--- src/rtl/bcd_countdown_timer.sv ---
// BCD SS.t countdown timer for the game round: load/start/pause control,
// digits for the 7-seg driver, low-time warning and a one-cycle expiry pulse.
module bcd_countdown_timer #(
    parameter int unsigned DEFAULT_TENS = 3,
    parameter int unsigned DEFAULT_ONES = 0,
    parameter int unsigned WARN_SEC     = 5
) (
    input  logic        clk,
    input  logic        reset,
    input  logic        tick_100ms_in,
    input  logic        load,
    input  logic [11:0] load_value,
    input  logic        start,
    input  logic        pause,
    output logic [3:0]  digit_tens,
    output logic [3:0]  digit_ones,
    output logic [3:0]  digit_tenths,
    output logic        running,
    output logic        warn,
    output logic        expired,
    output logic        load_err
);

    localparam int unsigned DW = 4;
    localparam logic [DW-1:0] BCD_MAX = DW'(9);

    typedef enum logic [1:0] {
        ST_IDLE   = 2'd0,
        ST_RUN    = 2'd1,
        ST_PAUSED = 2'd2,
        ST_DONE   = 2'd3
    } state_t;

    state_t        state_q, state_d;
    logic [DW-1:0] tens_q, tens_d;
    logic [DW-1:0] ones_q, ones_d;
    logic [DW-1:0] tenths_q, tenths_d;
    logic          running_q, running_d;
    logic          warn_q, warn_d;
    logic          expired_q, expired_d;
    logic          load_err_q, load_err_d;

    logic          load_ok;
    logic          count_zero;
    logic [DW-1:0] dec_tens, dec_ones, dec_tenths;
    logic          dec_zero;

    assign load_ok = (load_value[11:8] <= BCD_MAX) &&
                     (load_value[7:4]  <= BCD_MAX) &&
                     (load_value[3:0]  <= BCD_MAX);

    assign count_zero = (tens_q == '0) && (ones_q == '0) && (tenths_q == '0);

    // BCD decrement with borrow chain; only used when the count is non-zero.
    always_comb begin
        dec_tens   = tens_q;
        dec_ones   = ones_q;
        dec_tenths = tenths_q;
        if (tenths_q != '0) begin
            dec_tenths = tenths_q - DW'(1);
        end else begin
            dec_tenths = BCD_MAX;
            if (ones_q != '0) begin
                dec_ones = ones_q - DW'(1);
            end else begin
                dec_ones = BCD_MAX;
                dec_tens = tens_q - DW'(1);
            end
        end
    end

    assign dec_zero = (dec_tens == '0) && (dec_ones == '0) && (dec_tenths == '0);

    // Next-state and next-output logic.
    always_comb begin
        state_d    = state_q;
        tens_d     = tens_q;
        ones_d     = ones_q;
        tenths_d   = tenths_q;
        expired_d  = 1'b0;
        load_err_d = 1'b0;

        case (state_q)
            ST_RUN: begin
                if (tick_100ms_in) begin
                    tens_d   = dec_tens;
                    ones_d   = dec_ones;
                    tenths_d = dec_tenths;
                    if (dec_zero) begin
                        state_d   = ST_DONE;
                        expired_d = 1'b1;
                    end else if (pause) begin
                        state_d = ST_PAUSED;
                    end
                end else if (pause) begin
                    state_d = ST_PAUSED;
                end
            end
            default: begin
                // IDLE, PAUSED and DONE share load handling; a load request owns the cycle.
                if (load) begin
                    if (load_ok) begin
                        tens_d   = load_value[11:8];
                        ones_d   = load_value[7:4];
                        tenths_d = load_value[3:0];
                        state_d  = ST_IDLE;
                    end else begin
                        load_err_d = 1'b1;
                    end
                end else if (start && (state_q != ST_DONE) && !count_zero) begin
                    state_d = ST_RUN;
                end
            end
        endcase

        running_d = (state_d == ST_RUN);
        warn_d    = (state_d == ST_RUN) && (tens_d == '0) && (ones_d < DW'(WARN_SEC));
    end

    always_ff @(posedge clk or negedge reset) begin
        if (!reset) begin
            state_q    <= ST_IDLE;
            tens_q     <= DW'(DEFAULT_TENS);
            ones_q     <= DW'(DEFAULT_ONES);
            tenths_q   <= '0;
            running_q  <= 1'b0;
            warn_q     <= 1'b0;
            expired_q  <= 1'b0;
            load_err_q <= 1'b0;
        end else begin
            state_q    <= state_d;
            tens_q     <= tens_d;
            ones_q     <= ones_d;
            tenths_q   <= tenths_d;
            running_q  <= running_d;
            warn_q     <= warn_d;
            expired_q  <= expired_d;
            load_err_q <= load_err_d;
        end
    end

    assign digit_tens   = tens_q;
    assign digit_ones   = ones_q;
    assign digit_tenths = tenths_q;
    assign running      = running_q;
    assign warn         = warn_q;
    assign expired      = expired_q;
    assign load_err     = load_err_q;

endmodule
--- config.mk ---
export PLATFORM = ihp-sg13g2
export DESIGN_NAME = bcd_countdown_timer
export DESIGN_NICKNAME = d
export VERILOG_FILES = /design/src/rtl/bcd_countdown_timer.sv
export SDC_FILE = /design/constraint.sdc
export NUM_CORES = 1
export LEC_CHECK = 0
export ABC_AREA = 0
export BUFFER_PORTS_ARGS = -buffer_cell sg13g2_buf_2
export CORE_AREA = 25 25 88 91
export CTS_CLUSTER_DIAMETER = 50
export DETAILED_ROUTE_END_ITERATION = 7
export DIE_AREA = 0 0 113 116
export GPL_ROUTABILITY_DRIVEN = 0
export PLACE_DENSITY = 0.79
export RECOVER_POWER = 25
export SYNTH_ARGS = -nofsm -noshare
export SYNTH_HDL_FRONTEND = slang
export SYNTH_SLANG_ARGS = --single-unit
--- constraint.sdc ---
create_clock -name clk -period 2.8 [get_ports clk]
set_clock_uncertainty 0.05 [all_clocks]
set_input_delay 0.42 -clock clk [delete_from_list [all_inputs] [get_ports clk]]
set_output_delay 0.42 -clock clk [all_outputs]
set_load 0.01 [all_outputs]
### After elaboration in Yosys (flattened, before gate mapping)

Index checks and enable logic that the tools add are counted.

* logic and storage cells: 72
* register bits after elaboration: 18

* add/sub/neg operators: 3
* equal/unequal tests: 4
* reductions and logical operators: 23
* order comparisons: 4
* multiplexer cells: 30

Operator list (count)
* two-way mux 4 bit: 17
* logical NOT 4 bit: 7
* two-way mux 2 bit: 7
* less-or-equal comparator 4 bit, second input constant: 3
* subtractor 4 x 1 -> 4 bit, second input constant: 3
* logical AND 1 bit: 10
* nonzero test 4 bit: 2
* two-way mux 1 bit: 6
* equality test 2 x 1 -> 1 bit, second input constant: 2
* less-than comparator 4 x 3 -> 1 bit, second input constant: 1
* inequality test 2 bit, second input constant: 2
* nonzero test 2 bit: 2
* AND reduction 3 bit: 1
* logical NOT 1 bit: 1

### Longest topological paths before layout

Gate-level depths: netlist of run 1.

* depth in word-level cells: 12
* gate-level depth with buffers: 9
* depth with buffers taken out: 6

### Least setup slack after synthesis of run 1

No wires, ideal clock.

* path kind: input to register
* start: input load_value[9]
* end: register warn_q, in the netlist warn
* path slack: 1.352 ns
* cell stages on the path: 8
* arrival: 1.274 ns
* buffers on the path: 2
* cells stage by stage: o21ai_1 and3_1 buf_1 and2_1 buf_2 nor2_1 a221oi_1 nor4_2

* longest elaborated chain between the ends: 9
* elaborated cells between the ends (all ways): 17
* classes of those cells: 2 x order compare; 1 x eq/ne; 9 x mux; 5 x reduce/logical

Ends and longest elaborated chain
* start, declared: line 12 `input logic [11:0] load_value,`
* branches (longest 8 deep; another with less-or-equal comparator 4 bit)
* logical AND 1 bit *: line 117 `warn_d = (state_d == ST_RUN) && (tens_d == '0) && (ones_d < DW'(WARN_SEC));`
* net warn_d: line 39 `logic warn_q, warn_d;`
* end signal, assigned: line 136 `warn_q <= warn_d;`
* end, declared: line 39

Mark *: on every way through the listed nets, which the timed path passes.
A chain may end at the register's enable or synchronous reset.

### Final worst setup path of run 1

Ends and elaborated chain as after synthesis.

==> metrics list, run 1 <==
- Pwr dens: 429 mW/mm^2
- The die covers 0.0131 sq mm.
- Number of distinct standard cells referenced by the synthesized netlist: 28
* PortBufs: 33
* Total via count after detailed routing: 1137
- Final critical path time including I/O delays and setup: 1.58 ns
- Across all hold checks on the routed design, the worst slack comes to 0.316 ns.
- Sequential cell area: 882 sq um
* Die boundary height: 116 um
- The later pin in the worst-skew pair is clocked with a latency of 0.19 ns.
- Warnings, synthesis: 1
- Number of clock sinks: 18
- Buffers inserted to repair hold after CTS numbered 0.
- TritonCTS created 5 clock buffers.
- Vias in the first global route: 1109
- Layout Area Growth over Synthesis: 15.8%
* Number of vias per cell after detailed routing: 6.42
- Clk root buf: buf_2
- The core region is 0.00401 sq mm.
- DR WL/cell: 25.4 um
- In this run the tightest slew margin relative to its limit is 86.7%.
- Critical Path Start: load_value[9]
- Setup Fix Bufs, Post-CTS: 0
- IR analysis of the VDD net gives a maximum drop of 3.60 mV.
- For this configuration, the core starts out at a cell density of 50.5%.
- In the detailed route, the total length drawn on Metal4 is 192 um.
- Final wirelength: 4.49 mm
- The initial antenna violation count was 0.
- Number of hold-slack violations in the final timing report: 0
- STA puts the critical path data arrival time at 1.60 ns.
- Worst hold path class: reg2reg
- Static leakage: 111 nW
- 34 I/O pins were placed.
- Area of combinational cells with multiple inputs: 996 sq um
- Tap insertion was completed with 0 tapcells.
* DP Area: 0.00229 sq mm
- Worst reg2reg startpoint: digit_ones[1]$_DFF_PN0_
* Net count after synthesis: 156
* Reg2reg setup slack: 1.34 ns
- For this run, design rule violations remaining after detail routing come to 0.
- Critical Path Sink Type: register
* Total of fill cells in the finished design: 242
- Setup Viol. Count Final: 0
* Share of the yosys chip area belonging to registers: 43.6%
- Grt ovf: 0
- Placement Rows: 17
* Post-layout net count: 195
- The H-tree was split into 2 levels.
- In this run, synthesis produced a sequential element count of 18.
- First-pass GRT wire length: 7.07 mm
* CTS-repair resized insts: 0
- At the worst endpoint, the required time is 2.82 ns.
* First drt pass iteration count: 4
- Hold path start: digit_tenths[1]$_DFFE_PN0P_
* Classification of the worst setup path: in2reg
- Number of max-slew violations in the final report: 0
* Antenna fix cells: 0
- CTS tree: done
- The final critical path takes up 56.3% of the cycle.
* Max-cap viol count: 0
- The average instance in the mapped netlist occupies 14.7 sq um.
- Run status: finished, final reports clean
- At the pin with the least slew margin, the transition time is 0.333 ns.
* GRT Resource Usage Total: 4.95%
- For this block, wires on Metal2 add up to 2.27 mm.
* Non-Filler Cell Area, Final: 0.00234 sq mm
* Largest fanout on the critical path: 8
* Metal3 wire length: 2.03 mm
* Total Power Consumption: 1.00 mW
- The clock passes through at most 2 buffers.
* Fmax achieved: 0.634 GHz
* Clock input transition at the sequential cells of the worst setup and hold paths: 0.06 ns
- Detailed Place HPWL: 3.68 mm
- Share of the core filled with cells in the final layout: 58.5%
- Ratio of cells with drive above 1 in the final layout: 22.0%
- The number of max-fanout violations in the final report came to 0.
* Final total negative setup slack: 0 ns
- Die outline width: 113 um
- Startpoint type of the worst setup path: input pin
* Summed instance area of the synthesized netlist: 0.00202 sq mm
- The count of nets left with antenna violations once routing finished came out at 0.
* Setup repair after global routing missed its margin: no
* Post-Synthesis Cells: 138
- DRC marker count from the first detailed-route iteration: 115
- Entering global routing, the biggest net connects 9 pins.
[worst max-delay path, stage by stage]
cell and delay [ns]:
buf_2 0.07, o21ai_1 0.14, and3_1 0.24, and2_1 0.19, buf_1 0.19, a21oi_1 0.10
a221oi_1 0.19, nor4_2 0.06
[metal layers]
| metal | track usage, % | vias up | share of wire [%] |
|---|---|---|---|
| Metal2 | 12.4 | 507 | 51 |
| Metal5 | 0 | - | 0 |
| Metal3 | 7.84 | 45 | 45 |
| Metal1 | - | 585 | - |
| Metal4 | 0 | 0 | 4.3 |
[cells in the mapped netlist, drive strengths merged]
master	count	area share [%]
dfrbpq	18	44
a21o	3	1.9
mux2	1	0.90
and3	1	0.63
and2	3	1.3
or4	2	1.4
inv	14	3.8
nor4	7	4.8
buf	6	3.5
nand3	5	2.2
nand3b	3	1.9
and4	2	1.4
nand2	6	2.2
a21oi	11	4.9
a221oi	4	2.9
xor2	1	0.72
nand2b	2	0.90
nor2b	4	1.8
a22oi	5	2.7
nor2	16	5.7
o21ai	18	8.1
nor3	4	1.8
nand4	1	0.54
or2	1	0.45
[worst paths after layout]
kind / to / depth (start not counted)
worst min register to register: digit_tenths[1]$_DFFE_PN0P_ / 2
max in group asynchronous: expired$_DFF_PN0_ / 2
worst min-delay path: digit_tenths[1]$_DFFE_PN0P_ / 2
min in group asynchronous: digit_ones[0]$_DFF_PN0_ / 1
worst max register to register: warn$_DFF_PN0_ / 6
worst max-delay path: warn$_DFF_PN0_ / 8
[sequential cells by signal (all words and copies together), names as in the netlist]
register / flops
load_err: 1
warn: 1
expired: 1
state_q: 2
digit_tens: 4
digit_tenths: 4
running: 1
digit_ones: 4
[cell families (layout without fill, tap and decap cells)]
kind of cell / count (synthesis) / after routing / share of synthesized area, %
AOI/OAI and AO/OA: 41 / 41 / 20.4
xor gates and xnor gates: 1 / 1 / 0.717
muxes: 1 / 1 / 0.896
buffers and inverters: 20 / 59 / 7.26
and+or+nand+nor: 57 / 57 / 27.2
DFF: 18 / 18 / 43.6
[placed cells by master (no fill, tap or decap)]
master and count:
inv_1 16, nand4_1 1, nor4_1 5, and3_1 1, or2_1 1, o21ai_1 18
a22oi_1 5, nor4_2 2, nand3_1 5, a21oi_1 11, nor2b_1 4, dfrbpq_1 18
nor3_1 4, or4_1 2, mux2_1 1, and4_1 2, a221oi_1 4, and2_1 3
xor2_1 1, nand2_1 6, a21o_1 3, nand3b_1 3, nor2_1 16, nand2b_1 2
buf_2 37, buf_1 6
[through the flow]
stage	cells	setup slack (ns)
after floorplan	138	1.35
after global placement	170	1.08
after detailed placement	170	1.05
after CTS	177	1.25
after global routing	177	1.13
final	177	1.22
[where the power goes]
| part | internal (mW) | switching [mW] | total, mW |
|---|---|---|---|
| Clock | 0.0376 | 0.0561 | 0.0938 |
| Sequential | 0.484 | 0.0754 | 0.559 |
| Combinational | 0.148 | 0.203 | 0.352 |
| Total | 0.669 | 0.335 | 1.00 |
[cell type report]
class | instances | area share (%)
multi-input cells | 100 | 42.5
repair buffers | 38 | 14.2
flip-flops and latches | 18 | 37.6
inverters | 14 | 3.25
clock inverters | 2 | 0.464
clock buffers | 5 | 1.93
No activity file was read; power rests on OpenSTA's default activity.
==> run 2: changes to the inputs <==
Settings changed: ABC_AREA 0 to 1, CORE_AREA 25 25 88 91 to 25 25 94 97, DIE_AREA 0 0 113 116 to 0 0 119 122, PLACE_DENSITY 0.79 to 0.74.
Clock period 2.8 ns to 1.3 ns, I/O delays scaled along.
==> run 2 against run 1 <==
Register-to-register slack worse by 1.5 ns. Die area grew 11%. Count of clock-buffer cells in the layout unchanged. The run now ends with negative setup slack unresolved. Global-route usage rose by 0.31 points. Total power rose to 2.6 times the previous value. Combinational power grew to 3.6 times the previous value. Clock power up 120%. Final cell count up 45%.
==> metrics list, run 2 <==
- During placement, the flow inserted port buffers numbering 33.
- Total power for the finished layout comes to 2.65 mW.
- In this run the number of H-tree levels came out at 2.
- Antenna violations before repair: 0
- First drt pass iteration count: 4
* N_taps: 0
- DR WL/cell: 21.1 um
- CTS tree: done
* DRC violation count after routing: 0
- Setup violations remaining at the end of the flow were counted as 7.
- Clock tree synthesis selected as its root buffer the cell buf_2.
* Post-layout net count: 274
* Setup repair after global routing missed its margin: yes
- Warnings, synthesis: 1
* Max-cap viol count: 0
- The floorplan step set the die height to 122 um.
* Post-CTS Hold Fix Bufs: 0
- The number of global-route vias before repair came to 1334.
* Most frequent cell after synthesis: nand2_1
- Measured along the x axis, the die boundary spans 119 um.
* Post-synth top flop: dfrbpq_1
- Mean area per synthesized cell: 12.5 sq um
* Post-Layout Cell Count: 256
- The worst hold path begins at load.
- The largest individual stage delay along the critical path comes from the cell dfrbpq_2.
* Run status: finished, violations left
* Worst r2r dst: warn$_DFF_PN0_
- The clock passes through at most 2 buffers.
* Worst slew pin tran: 0.239 ns
* Worst hold path class: in2reg
- GRT Resource Usage Total: 5.26%
- Timing would allow up to 0.702 GHz.
* Number of clock sinks: 18
- Cell internal power was estimated by the tool at 1.69 mW.
- Violations in the final reports: negative setup slack
* Placement Rows: 18
- In the layout the commonest cells are buf_2, buf_1, nand2_1, inv_1, dfrbpq_1.
* Worst endpoint data arrival time: 1.45 ns
- The wire-length estimate of the detail-placed layout is 4.36 mm.
- Antenna-violating nets left: 0
- Pin count of the biggest net entering global routing: 9
- First-pass GRT wire length: 8.25 mm
- The routed design could run at a clock period as short as 1.42 ns.
* Static leakage: 120 nW
- In this design, the stage delay of the slowest critical-path cell is 0.19 ns.
* Number of distinct standard cells referenced by the synthesized netlist: 24
- Dividing the final minimum period by the clock period gives 110%.
- Clock input transition at the sequential cells of the worst setup and hold paths: 0.05 ns
* Die ar.: 0.0145 sq mm
* Post-Synthesis Cells: 174
* Top cells by area in the synthesized netlist: dfrbpq_1, nand2_1, nand3_1, inv_1, nor2_1
- Part of the total power dissipated in combinational logic: 47.7%
- Number of hold-slack violations in the final timing report: 0
- Worst-skew pair later-pin latency: 0.19 ns
- For this block, the initial DRC count from the detailed router was 131.
- Summed over all layers, the routed wires come to 5.41 mm.
- STA puts the critical path data required time at 1.32 ns.
- TritonCTS created 5 clock buffers.
- Number of max-slew violations in the final report: 0
- Ordered list of cells on the worst path: nor2_2, nand4_1, nor3_2, buf_1, buf_2, nand2_1, nand2_1, nand2_2, a21oi_2, nand2_1, nor2_2, nand2_1, nor2_2
* Pwr dens: 915 mW/mm^2
* Core area: 0.00464 sq mm
- IR analysis of the VDD net gives a maximum drop of 7.02 mV.
- Proportion of total power due to net switching: 36.3%
* Number of cells after detailed placement: 239
* Most common library cells after synthesis: nand2_1, inv_1, dfrbpq_1
- Largest fanout on the critical path: 4
* Ratio of cells with drive above 1 in the final layout: 27.3%
- Sink of the worst hold path: load_err$_DFF_PN0_
- The synthesized design contains 18 register bits.
* Setup WS post-layout: -0.124 ns
- Compared with the post-synthesis result, the final layout area differs by 33.3%.
* Reg2reg setup slack: -0.12 ns
- Worst reg2reg startpoint: digit_tenths[0]$_DFFE_PN0P_
- Number of vias per cell after detailed routing: 5.45
* Summed instance area of the synthesized netlist: 0.00217 sq mm
- In this run the power spent charging and discharging nets is 0.960 mW.
- Share of the yosys chip area belonging to registers: 40.6%
* Initial Utilization: 46.8%
* Number of cells on the worst hold path: 3
* Grt ovf: 0
- Per report_power, the sequential group accounts for 44.6% of the total.
- The critical path is of the reg2reg type.
* Net count after synthesis: 192
* Critical Path Sink Type: register
- Worst reg2reg path depth: 13
* Area fraction of the dominant cell type after synthesis: 40.6%
* Antenna fix cells: 0
- Share of total power in the clock network: 7.7%
* Ports: 34
- Library cell occupying the most area in the post-synthesis netlist: dfrbpq_1
* Relative slew slack: 90.5%
- Commonest non-fill, non-tap cell in the layout: buf_2
* Total via count after detailed routing: 1394
- Critical path's most frequent cell: nand2_1
- The number of max-fanout violations in the final report is 0.
- Startpoint type of the worst setup path: register
[run 2: area by class of cell]
type                       count  area [sq um]
multi-input combinational    125          1150
inverter                      29           172
clock inverter                 2          10.9
timing repair buffer          77           626
clock buffer                   5          45.4
sequential                    18           884
fill                         276          1750
[run 2: power by group through the flow]
stage,clock network [mW],registers [mW],logic (mW)
after detailed placement,0,1.19,1.17
final,0.204,1.18,1.26
after global placement,0,1.18,1.14
after global routing,0.239,1.20,1.42
after CTS,0.214,1.18,1.22
after floorplan,0,1.22,0.661
[run 2: layer usage]
metal	wire length [um]	track usage, %	vias to the layer above
Metal5	0	0	-
Metal4	332	0	0
Metal3	2210	7.48	64
Metal2	2870	14.5	596
Metal1	-	-	734
[run 2: cells by family after synthesis]
| family | synth area share (%) |
|---|---|
| flops | 40.6 |
| simple gates | 37.6 |
| buf+inv | 9.03 |
| compound gates | 9.86 |
| mux | 0.836 |
| xor+xnor | 2.01 |
[run 2: worst max-delay path, delay by kind of cell (launching register included)]
| family | cells | cell delay (ns) |
|---|---|---|
| buf+inv | 2 | 0.18 |
| flops | 1 | 0.19 |
| simple gates | 10 | 0.82 |
| compound gates | 1 | 0.07 |
[run 2: what timing repair did]
| item | CTS | global route |
|---|---|---|
| pin swaps | 3 | 7 |
| setup buffers | 4 | 9 |
| gates resized for setup | 7 | 10 |
| setup endpoints to repair | 5 | 13 |
[run 2: how the worst max path moves through the flow]
stage                                      from  slack (ns)  depth (start not counted)             end
floorplan           digit_tenths[0]$_DFFE_PN0P_       -0.04                         11  warn$_DFF_PN0_
global placement    digit_tenths[0]$_DFFE_PN0P_       -0.06                         11  warn$_DFF_PN0_
detailed placement  digit_tenths[0]$_DFFE_PN0P_       -0.11                         11  warn$_DFF_PN0_
CTS                 digit_tenths[0]$_DFFE_PN0P_       -0.09                         11  warn$_DFF_PN0_
global route        digit_tenths[0]$_DFFE_PN0P_       -0.27                         12  warn$_DFF_PN0_
finish              digit_tenths[0]$_DFFE_PN0P_       -0.12                         13  warn$_DFF_PN0_
[run 2: through the flow]
step | cell area (sq um) | hold slack (ns) | TNS (ns) | utilization, % | setup slack [ns]
2_1_floorplan | 2180 | 0.231 | -0.0617 | - | -0.0443
3_3_place_gp | 2700 | 0.269 | -0.0696 | 58.2 | -0.0582
3_5_place_dp | 2700 | 0.276 | -0.167 | 58.2 | -0.105
4_1_cts | 2820 | 0.119 | -0.235 | 60.7 | -0.0913
5_1_grt | 2890 | 0.123 | -1.61 | 62.4 | -0.267
6_report | 2890 | 0.130 | -0.464 | 62.4 | -0.124
